<file path="config.mk">
export PLATFORM = ihp-sg13g2
export DESIGN_NAME = unified_mem_arbiter_flat
export DESIGN_NICKNAME = d
export VERILOG_FILES = /design/src/rtl/riscv_mem_pkg.sv /design/src/rtl/unified_mem_arbiter_if.sv /design/src/rtl/unified_mem_arbiter.sv /design/src/flat_wrapper.sv
export SDC_FILE = /design/constraint.sdc
export NUM_CORES = 1
export LEC_CHECK = 0
export BUFFER_PORTS_ARGS = -buffer_cell sg13g2_buf_1
export CAP_MARGIN = 25
export CORE_ASPECT_RATIO = 1.4
export CORE_MARGIN = 20
export CORE_UTILIZATION = 30
export CTS_CLUSTER_DIAMETER = 30
export DETAILED_ROUTE_END_ITERATION = 12
export PLACE_DENSITY_LB_ADDON = 0.25
export SETUP_SLACK_MARGIN = 0.4
export SYNTH_ARGS = -nofsm -noshare
export SYNTH_HDL_FRONTEND = slang
export SYNTH_SLANG_ARGS = --single-unit
</file>
<file path="constraint.sdc">
create_clock -name clock -period 3 [get_ports clock]
set_clock_uncertainty 0.15 [all_clocks]
set_input_delay 0.15 -clock clock [delete_from_list [all_inputs] [get_ports clock]]
set_output_delay 0.15 -clock clock [all_outputs]
set_load 0.05 [all_outputs]
</file>
<file path="src/rtl/riscv_mem_pkg.sv">
// Shared types and defaults for the unified memory arbiter.
// Holds the arbiter state and owner encodings, the default memory depth,
// and the largest supported memory read latency.
package riscv_mem_pkg;

  typedef enum logic {IDLE, WAIT_RD} arb_state_t;

  typedef enum logic [1:0] {OWN_NONE, OWN_IF, OWN_D} owner_t;

  localparam int MEM_WORDS_DEF = 1024;
  localparam int MEM_LAT_MAX   = 4;

endpackage

</file>
<file path="src/rtl/unified_mem_arbiter_if.sv">
// Bus bundle between the core (fetch and load/store ports), the arbiter and
// the unified memory array.
//   slave  : arbiter view. Requests and mem_rdata come in. Grants, rvalid/rdata
//            and the memory strobe/address/data go out.
//   master : core + memory view, the mirror image of slave.
interface unified_mem_arbiter_if #(
  parameter int ADDR_W = 32,
  parameter int DATA_W = 32,
  parameter int MEM_AW = 10
);
  // fetch port
  logic              if_req;
  logic [ADDR_W-1:0] if_addr;
  logic              if_gnt;
  logic              if_rvalid;
  logic [DATA_W-1:0] if_rdata;
  // load/store port
  logic              d_req;
  logic              d_we;
  logic [ADDR_W-1:0] d_addr;
  logic [DATA_W-1:0] d_wdata;
  logic              d_gnt;
  logic              d_rvalid;
  logic [DATA_W-1:0] d_rdata;
  // memory side
  logic              mem_en;
  logic              mem_we;
  logic [MEM_AW-1:0] mem_addr;
  logic [DATA_W-1:0] mem_wdata;
  logic [DATA_W-1:0] mem_rdata;

  modport slave (
    input  if_req, if_addr, d_req, d_we, d_addr, d_wdata, mem_rdata,
    output if_gnt, if_rvalid, if_rdata, d_gnt, d_rvalid, d_rdata,
           mem_en, mem_we, mem_addr, mem_wdata
  );

  modport master (
    output if_req, if_addr, d_req, d_we, d_addr, d_wdata, mem_rdata,
    input  if_gnt, if_rvalid, if_rdata, d_gnt, d_rvalid, d_rdata,
           mem_en, mem_we, mem_addr, mem_wdata
  );

endinterface

</file>
<file path="src/rtl/unified_mem_arbiter.sv">
// Arbiter sharing one unified instruction/data memory between the fetch port
// and the load/store port. Only one transaction is in flight at a time.
//   clock, reset_n : rising-edge clock, async active-low reset
//   bus (slave)    : if_* fetch port, d_* load/store port, mem_* memory port
// Data requests have priority. A fetch that has lost STARVE_LIMIT arbitration
// cycles in a row wins the next one. Stores finish in the grant cycle. Loads
// and fetches hold the memory for MEM_LAT further cycles, and the owner's
// rvalid pulses in the last of those cycles. MEM_LAT must be in 1..MEM_LAT_MAX.
module unified_mem_arbiter
  import riscv_mem_pkg::*;
#(
  parameter int ADDR_W       = 32,
  parameter int DATA_W       = 32,
  parameter int MEM_WORDS    = MEM_WORDS_DEF,
  parameter int MEM_LAT      = 1,
  parameter int STARVE_LIMIT = 4
) (
  input  logic                  clock,
  input  logic                  reset_n,
  unified_mem_arbiter_if.slave  bus
);

  localparam int MEM_AW = $clog2(MEM_WORDS);
  localparam int LAT_W  = $clog2(MEM_LAT_MAX + 1);
  localparam int SC_W   = $clog2(STARVE_LIMIT + 1);

  arb_state_t        state;
  owner_t            owner;
  logic [LAT_W-1:0]  lat_cnt;
  logic [SC_W-1:0]   starve_cnt;

  logic              starved;
  logic              if_win;
  logic              d_win;
  logic              rd_done;
  logic [MEM_AW-1:0] if_idx;
  logic [MEM_AW-1:0] d_idx;

  // Word index: the byte offset is dropped and the high bits are truncated,
  // so addresses wrap around the array.
  assign if_idx = bus.if_addr[MEM_AW+1:2];
  assign d_idx  = bus.d_addr[MEM_AW+1:2];

  // The grant is combinational so the winner's address reaches the memory in
  // the same cycle. The reset_n gating keeps every strobe low while reset is held.
  always_comb begin
    starved = (starve_cnt == SC_W'(STARVE_LIMIT));
    if_win  = reset_n && (state == IDLE) && bus.if_req && (!bus.d_req || starved);
    d_win   = reset_n && (state == IDLE) && bus.d_req && !if_win;
    rd_done = reset_n && (state == WAIT_RD) && (lat_cnt == LAT_W'(MEM_LAT));
  end

  assign bus.if_gnt    = if_win;
  assign bus.d_gnt     = d_win;
  assign bus.if_rvalid = rd_done && (owner == OWN_IF);
  assign bus.d_rvalid  = rd_done && (owner == OWN_D);
  assign bus.if_rdata  = bus.mem_rdata;
  assign bus.d_rdata   = bus.mem_rdata;

  assign bus.mem_en    = if_win || d_win;
  assign bus.mem_we    = d_win && bus.d_we;
  assign bus.mem_addr  = if_win ? if_idx : d_idx;
  assign bus.mem_wdata = bus.d_wdata;

  always_ff @(posedge clock or negedge reset_n) begin
    if (!reset_n) begin
      state      <= IDLE;
      owner      <= OWN_NONE;
      lat_cnt    <= '0;
      starve_cnt <= '0;
    end else begin
      case (state)
        IDLE: begin
          // Count only the cycles in which fetch was waiting and data took the memory.
          if (if_win)
            starve_cnt <= '0;
          else if (d_win && bus.if_req && !starved)
            starve_cnt <= starve_cnt + 1'b1;
          // A store completes in its grant cycle, so only reads leave IDLE.
          if (if_win || (d_win && !bus.d_we)) begin
            state   <= WAIT_RD;
            owner   <= if_win ? OWN_IF : OWN_D;
            lat_cnt <= LAT_W'(1);
          end
        end
        WAIT_RD: begin
          if (rd_done) begin
            state   <= IDLE;
            owner   <= OWN_NONE;
            lat_cnt <= '0;
          end else begin
            lat_cnt <= lat_cnt + 1'b1;
          end
        end
        default: begin
          state <= IDLE;
          owner <= OWN_NONE;
        end
      endcase
    end
  end

endmodule
</file>
<file path="src/flat_wrapper.sv">
// flat-port wrapper written by rule: the top's interface ports become plain ports
module unified_mem_arbiter_flat import riscv_mem_pkg::*;
#(
  parameter int ADDR_W       = 32,
  parameter int DATA_W       = 32,
  parameter int MEM_WORDS    = MEM_WORDS_DEF,
  parameter int MEM_LAT      = 1,
  parameter int STARVE_LIMIT = 4
)
  (clock, reset_n, bus_if_req, bus_if_addr, bus_d_req, bus_d_we, bus_d_addr, bus_d_wdata, bus_mem_rdata, bus_if_gnt, bus_if_rvalid, bus_if_rdata, bus_d_gnt, bus_d_rvalid, bus_d_rdata, bus_mem_en, bus_mem_we, bus_mem_addr, bus_mem_wdata);
  unified_mem_arbiter_if #(.ADDR_W(ADDR_W), .DATA_W(DATA_W)) bus_i ();
  input  logic clock;
  input  logic reset_n;
  input wire logic [$bits(bus_i.if_req)-1:0] bus_if_req;
  input wire logic [$bits(bus_i.if_addr)-1:0] bus_if_addr;
  input wire logic [$bits(bus_i.d_req)-1:0] bus_d_req;
  input wire logic [$bits(bus_i.d_we)-1:0] bus_d_we;
  input wire logic [$bits(bus_i.d_addr)-1:0] bus_d_addr;
  input wire logic [$bits(bus_i.d_wdata)-1:0] bus_d_wdata;
  input wire logic [$bits(bus_i.mem_rdata)-1:0] bus_mem_rdata;
  output wire logic [$bits(bus_i.if_gnt)-1:0] bus_if_gnt;
  output wire logic [$bits(bus_i.if_rvalid)-1:0] bus_if_rvalid;
  output wire logic [$bits(bus_i.if_rdata)-1:0] bus_if_rdata;
  output wire logic [$bits(bus_i.d_gnt)-1:0] bus_d_gnt;
  output wire logic [$bits(bus_i.d_rvalid)-1:0] bus_d_rvalid;
  output wire logic [$bits(bus_i.d_rdata)-1:0] bus_d_rdata;
  output wire logic [$bits(bus_i.mem_en)-1:0] bus_mem_en;
  output wire logic [$bits(bus_i.mem_we)-1:0] bus_mem_we;
  output wire logic [$bits(bus_i.mem_addr)-1:0] bus_mem_addr;
  output wire logic [$bits(bus_i.mem_wdata)-1:0] bus_mem_wdata;
  assign bus_i.if_req = bus_if_req;
  assign bus_i.if_addr = bus_if_addr;
  assign bus_i.d_req = bus_d_req;
  assign bus_i.d_we = bus_d_we;
  assign bus_i.d_addr = bus_d_addr;
  assign bus_i.d_wdata = bus_d_wdata;
  assign bus_i.mem_rdata = bus_mem_rdata;
  assign bus_if_gnt = bus_i.if_gnt;
  assign bus_if_rvalid = bus_i.if_rvalid;
  assign bus_if_rdata = bus_i.if_rdata;
  assign bus_d_gnt = bus_i.d_gnt;
  assign bus_d_rvalid = bus_i.d_rvalid;
  assign bus_d_rdata = bus_i.d_rdata;
  assign bus_mem_en = bus_i.mem_en;
  assign bus_mem_we = bus_i.mem_we;
  assign bus_mem_addr = bus_i.mem_addr;
  assign bus_mem_wdata = bus_i.mem_wdata;
  unified_mem_arbiter #(.ADDR_W(ADDR_W), .DATA_W(DATA_W), .MEM_WORDS(MEM_WORDS), .MEM_LAT(MEM_LAT), .STARVE_LIMIT(STARVE_LIMIT)) u_core (.clock(clock), .reset_n(reset_n), .bus(bus_i));
endmodule
</file>
# --- Word level (Yosys, flattened, before mapping) ---
# Cells that the tools add are included.
op_classes:
  n_addsub: 2
  eq_ne: 6
  mux: 13
  bitwise: 1
  n_reduce_logical: 23
ops:
  columns: ["cell", "n"]
  rows:
  - ["logical AND 1 bit", 13]
  - ["2-to-1 mux 3 bit", 4]
  - ["2-to-1 mux 10 bit", 1]
  - ["adder 3 x 1 -> 3 bit (second input constant)", 2]
  - ["2-to-1 mux 2 bit", 3]
  - ["case mux 3 bit (2 select lines)", 1]
  - ["logical NOT 1 bit", 4]
  - ["inequality test 2 bit (second input constant)", 2]
  - ["case mux 2 bit (2 select lines)", 1]
  - ["AND reduction 2 bit", 2]
  - ["equality test 3 x 1 -> 1 bit (second input constant)", 1]
  - ["equality test 3 bit (second input constant)", 1]
  - ["logical OR 1 bit", 3]
  - ["equality test 2 x 1 -> 1 bit (second input constant)", 1]
  - ["equality test 2 bit (second input constant)", 1]
  - ["2-to-1 mux 1 bit", 2]
  - ["case mux 1 bit (2 select lines)", 1]
  - ["nonzero test 2 bit", 1]
  - ["NOT 1 bit", 1]
word_totals:
  regBits: 9
  inputBits: 133
  output_inout_bits: 112
  word_cells: 49

# --- Longest topological paths before layout ---
# Gate-level depths: netlist (run 1).
logic_depth:
  ltp_word: 10
  depth_mapped: 7
  depth_no_buf: 5

# --- Worst setup path before layout (run 1) ---
# Ideal clock, no wire load.
synth_timing:
  path_type: "reg2out"
  startpoint: "register u_core.starve_cnt[0]"
  endpoint: "output port bus_mem_addr[1]"
  arrival_time_ns: 1.005
  t_required_ns: 2.700
  setup_slack_ns: 1.695
  path_stages_with_launch: 7
  n_path_buf: 1
  path_cell_list: "dfrbpq_1 -> nand2b_1 -> o21ai_1 -> nand2_2 -> inv_4 -> buf_16 -> mux2_1"
synth_via:
  elab_chain_cells: 4
synth_rtl:
  columns: ["element", "line_no", "source"]
  rows:
  - ["from (decl)", "unified_mem_arbiter.sv:30", "logic [SC_W-1:0] starve_cnt;"]
  - ["from (signal assigned)", "unified_mem_arbiter.sv:78", "starve_cnt <= starve_cnt + 1'b1;"]
  - ["equality test 3 bit", "unified_mem_arbiter.sv:47", "starved = (starve_cnt == SC_W'(STARVE_LIMIT));"]
  - ["logical OR 1 bit", "unified_mem_arbiter.sv:48", "if_win = reset_n && (state == IDLE) && bus.if_req && (!bus.d_req || starved);"]
  - ["logical AND 1 bit", "unified_mem_arbiter.sv:48", null]
  - ["named net bus_if_gnt", "flat_wrapper.sv:21", "output wire logic [$bits(bus_i.if_gnt)-1:0] bus_if_gnt;"]
  - ["2-to-1 mux 10 bit", "unified_mem_arbiter.sv:62", "assign bus.mem_addr = if_win ? if_idx : d_idx;"]
  - ["to (decl)", "flat_wrapper.sv:29", "output wire logic [$bits(bus_i.mem_addr)-1:0] bus_mem_addr;"]
# The timed path passes the listed nets, and every way through them passes these cells.

# --- Worst setup path in the final report (run 1) ---
layout_timing:
  startpoint: "register u_core.starve_cnt[0]"
  endpoint: "output port bus_mem_addr[9]"
layout_via:
  elab_chain_cells: 4
layout_rtl:
  columns: ["element", "line_no"]
  rows:
  - ["equality test 3 bit", "unified_mem_arbiter.sv:47"]
  - ["logical OR 1 bit", "unified_mem_arbiter.sv:48"]
  - ["logical AND 1 bit", "unified_mem_arbiter.sv:48"]
  - ["2-to-1 mux 10 bit", "unified_mem_arbiter.sv:62"]
# Every way passes these cells.

==> qor.yml, run 1 <==
pin_count: 245
cpMaxStageDelayCell: "dfrbpq_1"
die_y_um: 134
path_max_fanout: 8
critical_path_depth: 7
syn_area_sq_mm: 0.00189
grt_pass1_wl_um: 4970
path_common_cell: "buf_1"
yosysWarnings: 1
synth_fp_nets: 305
report.final.hold_viol_count: 0
powerDensity_mw_per_mm2: 366
cp_num_buf_inv: 3
ys_seq_area_share_pct: 23.4
fin_tns_setup_ns: 0
slowest_delay_ns: 0.24
crit_family: "buffers and inverters"
first_global_vias: 708
fp.dieArea_sq_mm: 0.0143
p_sw_mw: 0.182
crit_path_start_kind: "flip-flop"
cts_buffers: 3
syn_area_per_cell_sq_um: 11.0
h-tree-depth: 1
diodes: 0
p_comb_share_pct: 36.1
synth_cell_type_count: 25
setup_viol: 0
p_clk_share_pct: 12.0
grt_max_degree: 9
syn-instance-count: 172
num-nets-final: 255
dr.pass1.iters: 2
place_congestion: 0.478
root_buffer: "buf_4"
cts_buffer_depth: 2
drc: 0
worstReg2RegEnd: "u_core.lat_cnt[1]"
final_cell_mix: "buf_1 (43), dfrbpq_1 (9), nand2_1 (8)"
reg2reg_slack_ns: 1.91
drv_cap: 0
worst_slew_pin_slew_ns: 0.236
fin_cells: 121
grt_use_total_pct: 3.29
fmax_mhz: 547
min_period_ns: 1.83
cts_tree: "built"
insertion_delay_ns: 0.17
min_period_over_period_pct: 61.0
hold_buffers: 0
cp_cell_sequence: "nand2b_1 -> o21ai_1 -> nand2_2 -> inv_4 -> buf_1 -> mux2_2 -> buf_1"
crit_start: "u_core.starve_cnt[0]"
worst_r2r_path_depth: 5
port_buffers: 40
drv_slew: 0
synthToLayoutAreaGrowth_pct: -21.0
required_ns: 2.70
dp_cells: 117
rsz0062_at_grt: "no"
switching_share_pct: 33.3
crit_path_end: "bus_mem_addr[9]"
antenna_left: 0
critPathArrivalTime_ns: 1.53
die_w_um: 107
yosys.area.top_type: "buf_1"
synth_seq_cells: 9
drt-total-wl_um: 3380
nWellTaps: 0
hp-start: "bus_d_we"
grt_overflow: 0
worstSetupPathType: "flip-flop to primary output"
drv_fanout: 0
p_leak_nw: 286
peakVddDrop_mv: 2.36
clock_sinks: 9
internal_power_mw: 0.364
dp_hpwl_um: 2870
hold_path_class: "primary input to flip-flop"
post_drt_wl_per_cell_um: 28.0
yosysTopAreaCellShare_pct: 36.9
ctsResizeCount: 0
reg2reg_from: "u_core.starve_cnt[0]"
start_util_pct: 31.2
end_kind: "primary output"
clk_pin_slew_ns: 0.04
postCtsSetupRepairBufs: 0
via_count: 669
yosys-top-cells-area: "buf_1 (37%), dfrbpq_1 (23%), mux2_1 (5.8%), mux2_2 (4.2%), nand2_1 (3.1%)"
outcome: "finished clean"
slew_headroom_pct: 90.6
grt_antenna_before_repair: 0
layout-drive-gt1-share_pct: 8.26
rows: 24
coreArea_sq_mm: 0.00605
via_per_inst: 5.53
p_seq_share_pct: 51.9
drt_iter0_markers: 42
layout_commonest_cell: "buf_1"
## worst min-delay path by stage
stage               cells past startpoint  slack (ns)                end
floorplan                               0         0.1  u_core.lat_cnt[0]
global placement                        2        0.15    u_core.owner[0]
detailed placement                      0        0.15  bus_mem_wdata[16]
CTS                                     4        0.07    u_core.owner[1]
global route                            4        0.09    u_core.owner[1]
finish                                  4        0.07    u_core.owner[1]
## cells in the mapped netlist, drive strengths merged
cell and instances:
and2 1, o21ai 5, mux2 10, inv 6, nor2b 6, nand3 4
a21oi 3, a21o 1, xor2 1, buf 98, nand4 2, xnor2 1
dfrbpq 9, nand3b 3, nor2 3, a22oi 2, nand2 9, nor3 6
nand2b 2
## power groups by stage
stage          clock, mW  sequential [mW]  combinational, mW
3_3_place_gp           0            0.283              0.194
6_report          0.0656            0.283              0.197
4_1_cts           0.0676            0.283              0.199
5_1_grt           0.0718            0.290              0.217
2_1_floorplan          0            0.269              0.309
3_5_place_dp           0            0.285              0.198
## sequential cells by signal (all words and copies together), names as in the netlist
signal / flops
u_core.owner: 2
u_core.starve_cnt: 3
u_core.state: 1
u_core.lat_cnt: 3
## stage by stage
stage | utilization (%) | worst slack (ns) | hold WS, ns | power [mW] | cell area, sq um
3_5_place_dp | 23.8 | 1.28 | 0.150 | 0.483 | 1440
2_1_floorplan | - | 1.69 | 0.0970 | 0.578 | 1890
3_3_place_gp | 23.8 | 1.29 | 0.149 | 0.477 | 1440
6_report | 24.6 | 1.17 | 0.0686 | 0.546 | 1490
5_1_grt | 24.6 | 1.04 | 0.0912 | 0.579 | 1490
4_1_cts | 24.6 | 1.15 | 0.0699 | 0.549 | 1490
## final cells by class
cell class / instances / area, sq um
clock buffers: 3 / 43.5
clock inverters: 1 / 5.44
fillers: 449 / 4560
inverters: 6 / 38.1
multi-input cells: 59 / 651
flip-flops and latches: 9 / 441
repair buffers: 43 / 312
## metal layers
metal / GRT usage, % / up-vias / wire length [um]
Metal1: - / 361 / -
Metal2: 9.11 / 291 / 2120
Metal3: 4.26 / 17 / 1220
Metal4: 0.406 / 0 / 49
Metal5: 0 / - / 0
## kinds of logic (layout without fill, tap and decap cells)
kind of cell           Yosys count  count (layout)  synth area share [%]
AO/OA/AOI/OAI                   11              11                  5.67
XOR/XNOR                         2               2                  1.54
buffers and inverters          104              53                  42.1
flip-flops                       9               9                  23.4
multiplexers                    10              10                  10.0
AND/OR/NAND/NOR                 36              36                  17.3
## worst min-delay path, stage by stage
cell	delay [ns]
buf_1	0.06
nor2_1	0.06
a21oi_1	0.05
nor2_1	0.03
Power figures use the tool's default switching activity.
==> run 2, diff against run 1 <==
--- a/config.mk
+++ b/config.mk
@@ -9,7 +9,7 @@
 export CAP_MARGIN = 25
 export CORE_ASPECT_RATIO = 1.4
 export CORE_MARGIN = 20
-export CORE_UTILIZATION = 30
+export CORE_UTILIZATION = 25
 export CTS_CLUSTER_DIAMETER = 30
 export DETAILED_ROUTE_END_ITERATION = 12
 export PLACE_DENSITY_LB_ADDON = 0.25
==> constraint.sdc (replaced) <==
create_clock -name clock -period 1.5 [get_ports clock]
set_clock_uncertainty 0.15 [all_clocks]
set_input_delay 0.075 -clock clock [delete_from_list [all_inputs] [get_ports clock]]
set_output_delay 0.075 -clock clock [all_outputs]
set_load 0.05 [all_outputs]
==> run 2 against run 1 <==
Effect of this change: design area grew 34%; power grew 130%; die area increased by 13%; combinational power increased to 3.0 times the previous value; clock power rose by 100%; global-route usage barely moved; register-to-register slack lost 1.5 ns; count of clock-buffer cells in the layout is the same; wire length is 21% higher; critical path depth unchanged; sequential share of layout area is 7.3 points lower; critical path type unchanged; largest cell class is now buffers.
==> qor.yml, run 2 (synthesis results as in run 1) <==
start_util_pct: 26.3  # -4.9 points
top_regs: "u_core.lat_cnt x3, u_core.starve_cnt x3, u_core.owner x2"
via_per_inst: 5.96  # +7.9%
nWellTaps: 0  # unchanged
end_kind: "primary output"
p_clk_share_pct: 10.5  # -1.5 points
switching_share_pct: 31.8  # -1.5 points
layout-drive-gt1-share_pct: 32.6  # +24 points
die_y_um: 143  # +6.7%
drv_fanout: 0  # unchanged
slew_headroom_pct: 90.6  # about the same
fin_tns_setup_ns: 0  # unchanged
hold_path_class: "primary input to primary output"
dp_hpwl_um: 3320  # +15%
worst_slew_pin_slew_ns: 0.235  # -0.000193 ns
num-nets-final: 272  # +6.7%
diodes: 0  # unchanged
internal_power_mw: 0.867  # +140%
h-tree-depth: 1  # unchanged
insertion_delay_ns: 0.17  # about the same
p_sw_mw: 0.404  # +120%
p_comb_share_pct: 46.2  # +10 points
drc: 0  # unchanged
p_seq_share_pct: 43.3  # -8.6 points
grt_pass1_wl_um: 5730  # +15%
holdWs_ns: 0.0000408  # -0.0686 ns
fmax_mhz: 739
grt_use_total_pct: 3.29  # -0.0064 points
grt_antenna_before_repair: 0  # unchanged
via_count: 823  # +23%
antenna_left: 0  # unchanged
setup_viol: 0  # unchanged
crit_path_start_kind: "flip-flop"
required_ns: 1.27  # -1.43 ns
powerDensity_mw_per_mm2: 637  # +74%
drt_iter0_markers: 27  # -36%
drv_slew: 0  # unchanged
grt_overflow: 0  # unchanged
pin_count: 245  # unchanged
fp.dieArea_sq_mm: 0.0162  # +13%
place_congestion: 0.497  # +4.0%
p_leak_nw: 339  # +19%
first_global_vias: 801  # +13%
clk_pin_slew_ns: 0.04  # about the same
post_drt_wl_per_cell_um: 29.6  # +6.0%
port_buffers: 40  # unchanged
cts_buffers: 3  # unchanged
min_period_over_period_pct: 90.2
rows: 26  # +8.3%
fin_cells: 138  # +14%
final_cell_mix: "buf_1 (36), buf_8 (13), mux2_2 (10)"
cts_buffer_depth: 2  # unchanged
final_util_pct: 27.8  # +3.2 points
dp_cells: 119  # +1.7%
place_ws_ns: 0.224  # -1.05 ns
root_buffer: "buf_4"
rsz0062_at_grt: "yes"
critPathArrivalTime_ns: 1.13  # -0.40 ns
coreArea_sq_mm: 0.00717  # +18%
dr.pass1.iters: 4  # +2
path_max_fanout: 4  # -4
grt_max_degree: 9  # unchanged
min_period_ns: 1.35
cts_tree: "built"
drt-total-wl_um: 4090  # +21%
die_w_um: 113  # +6.0%
peakVddDrop_mv: 3.52  # +49%
synthToLayoutAreaGrowth_pct: 5.77
setup_ws_ns: 0.146  # -1.03 ns
layout_commonest_cell: "buf_1"
drv_cap: 0  # unchanged
report.final.hold_viol_count: 0  # unchanged
worstSetupPathType: "flip-flop to primary output"
outcome: "finished clean"
clock_sinks: 9  # unchanged
[run 2: cell types whose count changed in the layout (fill, tap and decap cells not counted), sizes merged]
cell,delta
buf,+15
dlygate4sd3,+2
[run 2: metrics by stage]
stage          power [mW]  instance area [sq um]
2_1_floorplan        1.16                   1910
3_3_place_gp         1.02                   1660
3_5_place_dp         1.03                   1660
4_1_cts              1.24                   1910
5_1_grt              1.34                   2000
6_report             1.27                   2000
[run 2: worst paths after layout]
path,startpoint,to,slack [ns],cells after the start
max,u_core.starve_cnt[0],bus_mem_addr[8],0.15,7
min,bus_d_wdata[31],bus_mem_wdata[31],0.00004,0
max reg2reg,u_core.starve_cnt[0],u_core.starve_cnt[0],0.40,7
min reg2reg,u_core.owner[0],u_core.owner[0],0.17,2
max in group asynchronous,reset_n,u_core.lat_cnt[2],0.84,3
min in group asynchronous,reset_n,u_core.starve_cnt[0],0.12,2
[run 2: timing repair]
item / CTS / global route
resized for setup: 16 / 7
setup buffers: 9 / 4
setup endpoints to repair: 15 / 18
hold buffers: 2 / 0
endpoints found under the hold margin: 2 / 0
pin swaps: 3 / 3
[run 2: per-layer routing]
layer | routed length (um) | part of all wire (%) | GRT usage [%]
Metal2 | 2580 | 63 | 9.45
Metal4 | 289 | 7.1 | 1.17
Metal5 | 0 | 0 | 0
Metal3 | 1220 | 30 | 3.46
[run 2: layout make-up]
| type | count | area [sq um] |
|---|---|---|
| Inverter | 6 | 38.1 |
| Fill cell | 497 | 5170 |
| Sequential cell | 9 | 445 |
| Clock inverter | 1 | 5.44 |
| Timing Repair Buffer | 60 | 771 |
| Multi-Input combinational cell | 59 | 693 |
| Clock buffer | 3 | 43.5 |
[run 2: critical path, stage by stage (launching register included)]
cell and delay [ns]:
dfrbpq_2 0.18, nand2b_1 0.10, o21ai_1 0.16, nand2_2 0.10, inv_4 0.06, buf_8 0.08, mux2_2 0.18, buf_8 0.09
[run 2: power groups by stage]
stage          clock, mW  sequential (mW)  combinational [mW]
6_report           0.133            0.551               0.587
2_1_floorplan          0            0.540               0.623
3_3_place_gp           0            0.559               0.457
3_5_place_dp           0            0.565               0.467
5_1_grt            0.147            0.563               0.633
4_1_cts            0.135            0.553               0.553
==> run 3, diff against run 2 <==
==> constraint.sdc (replaced) <==
create_clock -name clock -period 1.5 [get_ports clock]
set_clock_uncertainty 0.15 [all_clocks]
set_input_delay 0.3 -clock clock [delete_from_list [all_inputs] [get_ports clock]]
set_output_delay 0.3 -clock clock [all_outputs]
set_load 0.05 [all_outputs]
==> run 3 against run 2 <==
Effect of this change: the flow now finishes with violations (negative setup slack); first-iteration DRC count grew 7.4%; combinational power up 17%; sequential power grew 1%; critical path type unchanged; critical endpoint is now bus_d_gnt; highest routed layer unchanged.
==> qor.yml, run 3 (synthesis results as in run 1) <==
outcome: "finished, violations left"
violations: "negative setup slack"
grt_antenna_before_repair: 0  # unchanged
diodes: 0  # unchanged
antenna_left: 0  # unchanged
worst_slew_pin_slew_ns: 0.174  # -0.0616 ns
powerDensity_mw_per_mm2: 605  # -5.1%
cts_buffers: 3  # unchanged
min_period_ns: 1.60  # +0.245 ns
hold_path_class: "flip-flop to flip-flop"
rsz0062_at_grt: "yes"
reg2reg_from: "u_core.starve_cnt[0]"
p_total_mw: 1.37  # +8.0%
worst_r2r_path_depth: 11  # +4
place_congestion: 0.494  # -0.44%
setup_ws_ns: -0.0988  # -0.245 ns
worstSetupPathType: "flip-flop to primary output"
min_period_over_period_pct: 107  # +16 points
layout-drive-gt1-share_pct: 39.2  # +6.6 points
end_kind: "primary output"
grt_pass1_wl_um: 6170  # +7.7%
report.final.hold_viol_count: 0  # unchanged
insertion_delay_ns: 0.16  # about the same
drv_fanout: 0  # unchanged
crit_path_start_kind: "flip-flop"
drv_cap: 0  # unchanged
hp-start: "u_core.owner[0]"
rows: 26  # unchanged
drv_slew: 0  # unchanged
grt_use_total_pct: 3.60  # +0.31 points
crit_start: "u_core.starve_cnt[0]"
wl_metal2_um: 2560  # -0.89%
dp_hpwl_um: 3600  # +8.5%
finish.instance_area_sq_mm: 0.00227  # +14%
cts_tree: "built"
via_count: 835  # +1.5%
p_leak_nw: 329  # -3.0%
coreArea_sq_mm: 0.00717  # unchanged
start_util_pct: 26.3  # unchanged
metal4_length_um: 411  # +42%
h-tree-depth: 1  # unchanged
fin_tns_setup_ns: -0.949  # -0.949 ns
grt_overflow: 0  # unchanged
layout_commonest_cell: "buf_1"
place_ws_ns: -0.0484  # -0.272 ns
root_buffer: "buf_4"
dr.pass1.iters: 4  # unchanged
die_y_um: 143  # unchanged
final_cell_mix: "buf_1 (40), buf_8 (21), mux2_2 (10)"
place_area_sq_mm: 0.00189  # +14%
drt_iter0_markers: 29  # +7.4%
clk_pin_slew_ns: 0.04  # about the same
wl_metal3_um: 1490  # +22%
whs_path_depth: 2  # +2
post_drt_wl_per_cell_um: 30.1  # +1.6%
pin_count: 245  # unchanged
die_w_um: 113  # unchanged
required_ns: 1.05  # -0.22 ns
clock_sinks: 9  # unchanged
hold_buffers: 0  # -2
peakVddDrop_mv: 5.06  # +44%
top_regs: "u_core.lat_cnt x3, u_core.starve_cnt x3, u_core.owner x2"
first_global_vias: 885  # +10%
grt_max_degree: 9  # unchanged
setup_viol: 11  # +11
critPathArrivalTime_ns: 1.15  # +0.02 ns
fp.dieArea_sq_mm: 0.0162  # unchanged
path_max_fanout: 2  # -2
fmax_mhz: 625  # -15%
via_per_inst: 5.64  # -5.4%
drt-total-wl_um: 4460  # +9.0%
drc: 0  # unchanged
slew_headroom_pct: 93.1  # +2.5 points
nWellTaps: 0  # unchanged
cts_buffer_depth: 2  # unchanged
port_buffers: 40  # unchanged
synthToLayoutAreaGrowth_pct: 20.3
num-nets-final: 282  # +3.7%
run 3: report_power, final:
group          total [mW]  switching (mW)  internal (mW)
logic               0.684           0.306          0.377
clock network       0.131          0.0556         0.0753
registers           0.557          0.0696          0.488
total                1.37           0.432          0.940
run 3: path summary, 6_finish.rpt:
path                            slack, ns              endpoint
worst max register to register       0.13  u_core.starve_cnt[0]
worst max-delay path                 -0.1             bus_d_gnt
worst min-delay path                 0.18       u_core.owner[0]
worst min register to register       0.18       u_core.owner[0]
max in group asynchronous            0.71     u_core.lat_cnt[2]
min in group asynchronous            0.27  u_core.starve_cnt[2]
run 3: metal layers:
metal / up-vias / GRT usage (%) / part of all wire, %
Metal5: - / 0 / 0
Metal4: 0 / 1.53 / 9.2
Metal3: 68 / 4.00 / 33
Metal2: 348 / 9.81 / 57
Metal1: 419 / - / -
run 3: per-stage QoR:
stage / hold slack [ns] / instances / util, %
after floorplan: 0.141 / 172 / -
after global placement: 0.158 / 133 / 26.4
after detailed placement: 0.167 / 133 / 26.4
after CTS: 0.179 / 145 / 29.7
after global routing: 0.181 / 148 / 31.7
final: 0.176 / 148 / 31.7
run 3: timing repair:
item | CTS | global route
pin swaps | 5 | 5
endpoints found under the setup margin | 21 | 22
gates resized for setup | 18 | 13
setup buffers | 8 | 3
run 3: worst max-delay path, cell delays in order, from the launching register on:
cell      delay [ns]
dfrbpq_1        0.18
nand2b_1        0.10
o21ai_1         0.15
buf_1           0.11
buf_1           0.07
buf_1           0.06
buf_1           0.06
buf_2           0.08
a21oi_2         0.07
buf_8           0.10
run 3: cell type report:
type	count	area, sq um
Fill cell	481	4900
Timing Repair Buffer	70	1020
Multi-Input combinational cell	59	720
Sequential cell	9	445
Clock buffer	3	43.5
Inverter	6	38.1
Clock inverter	1	5.44
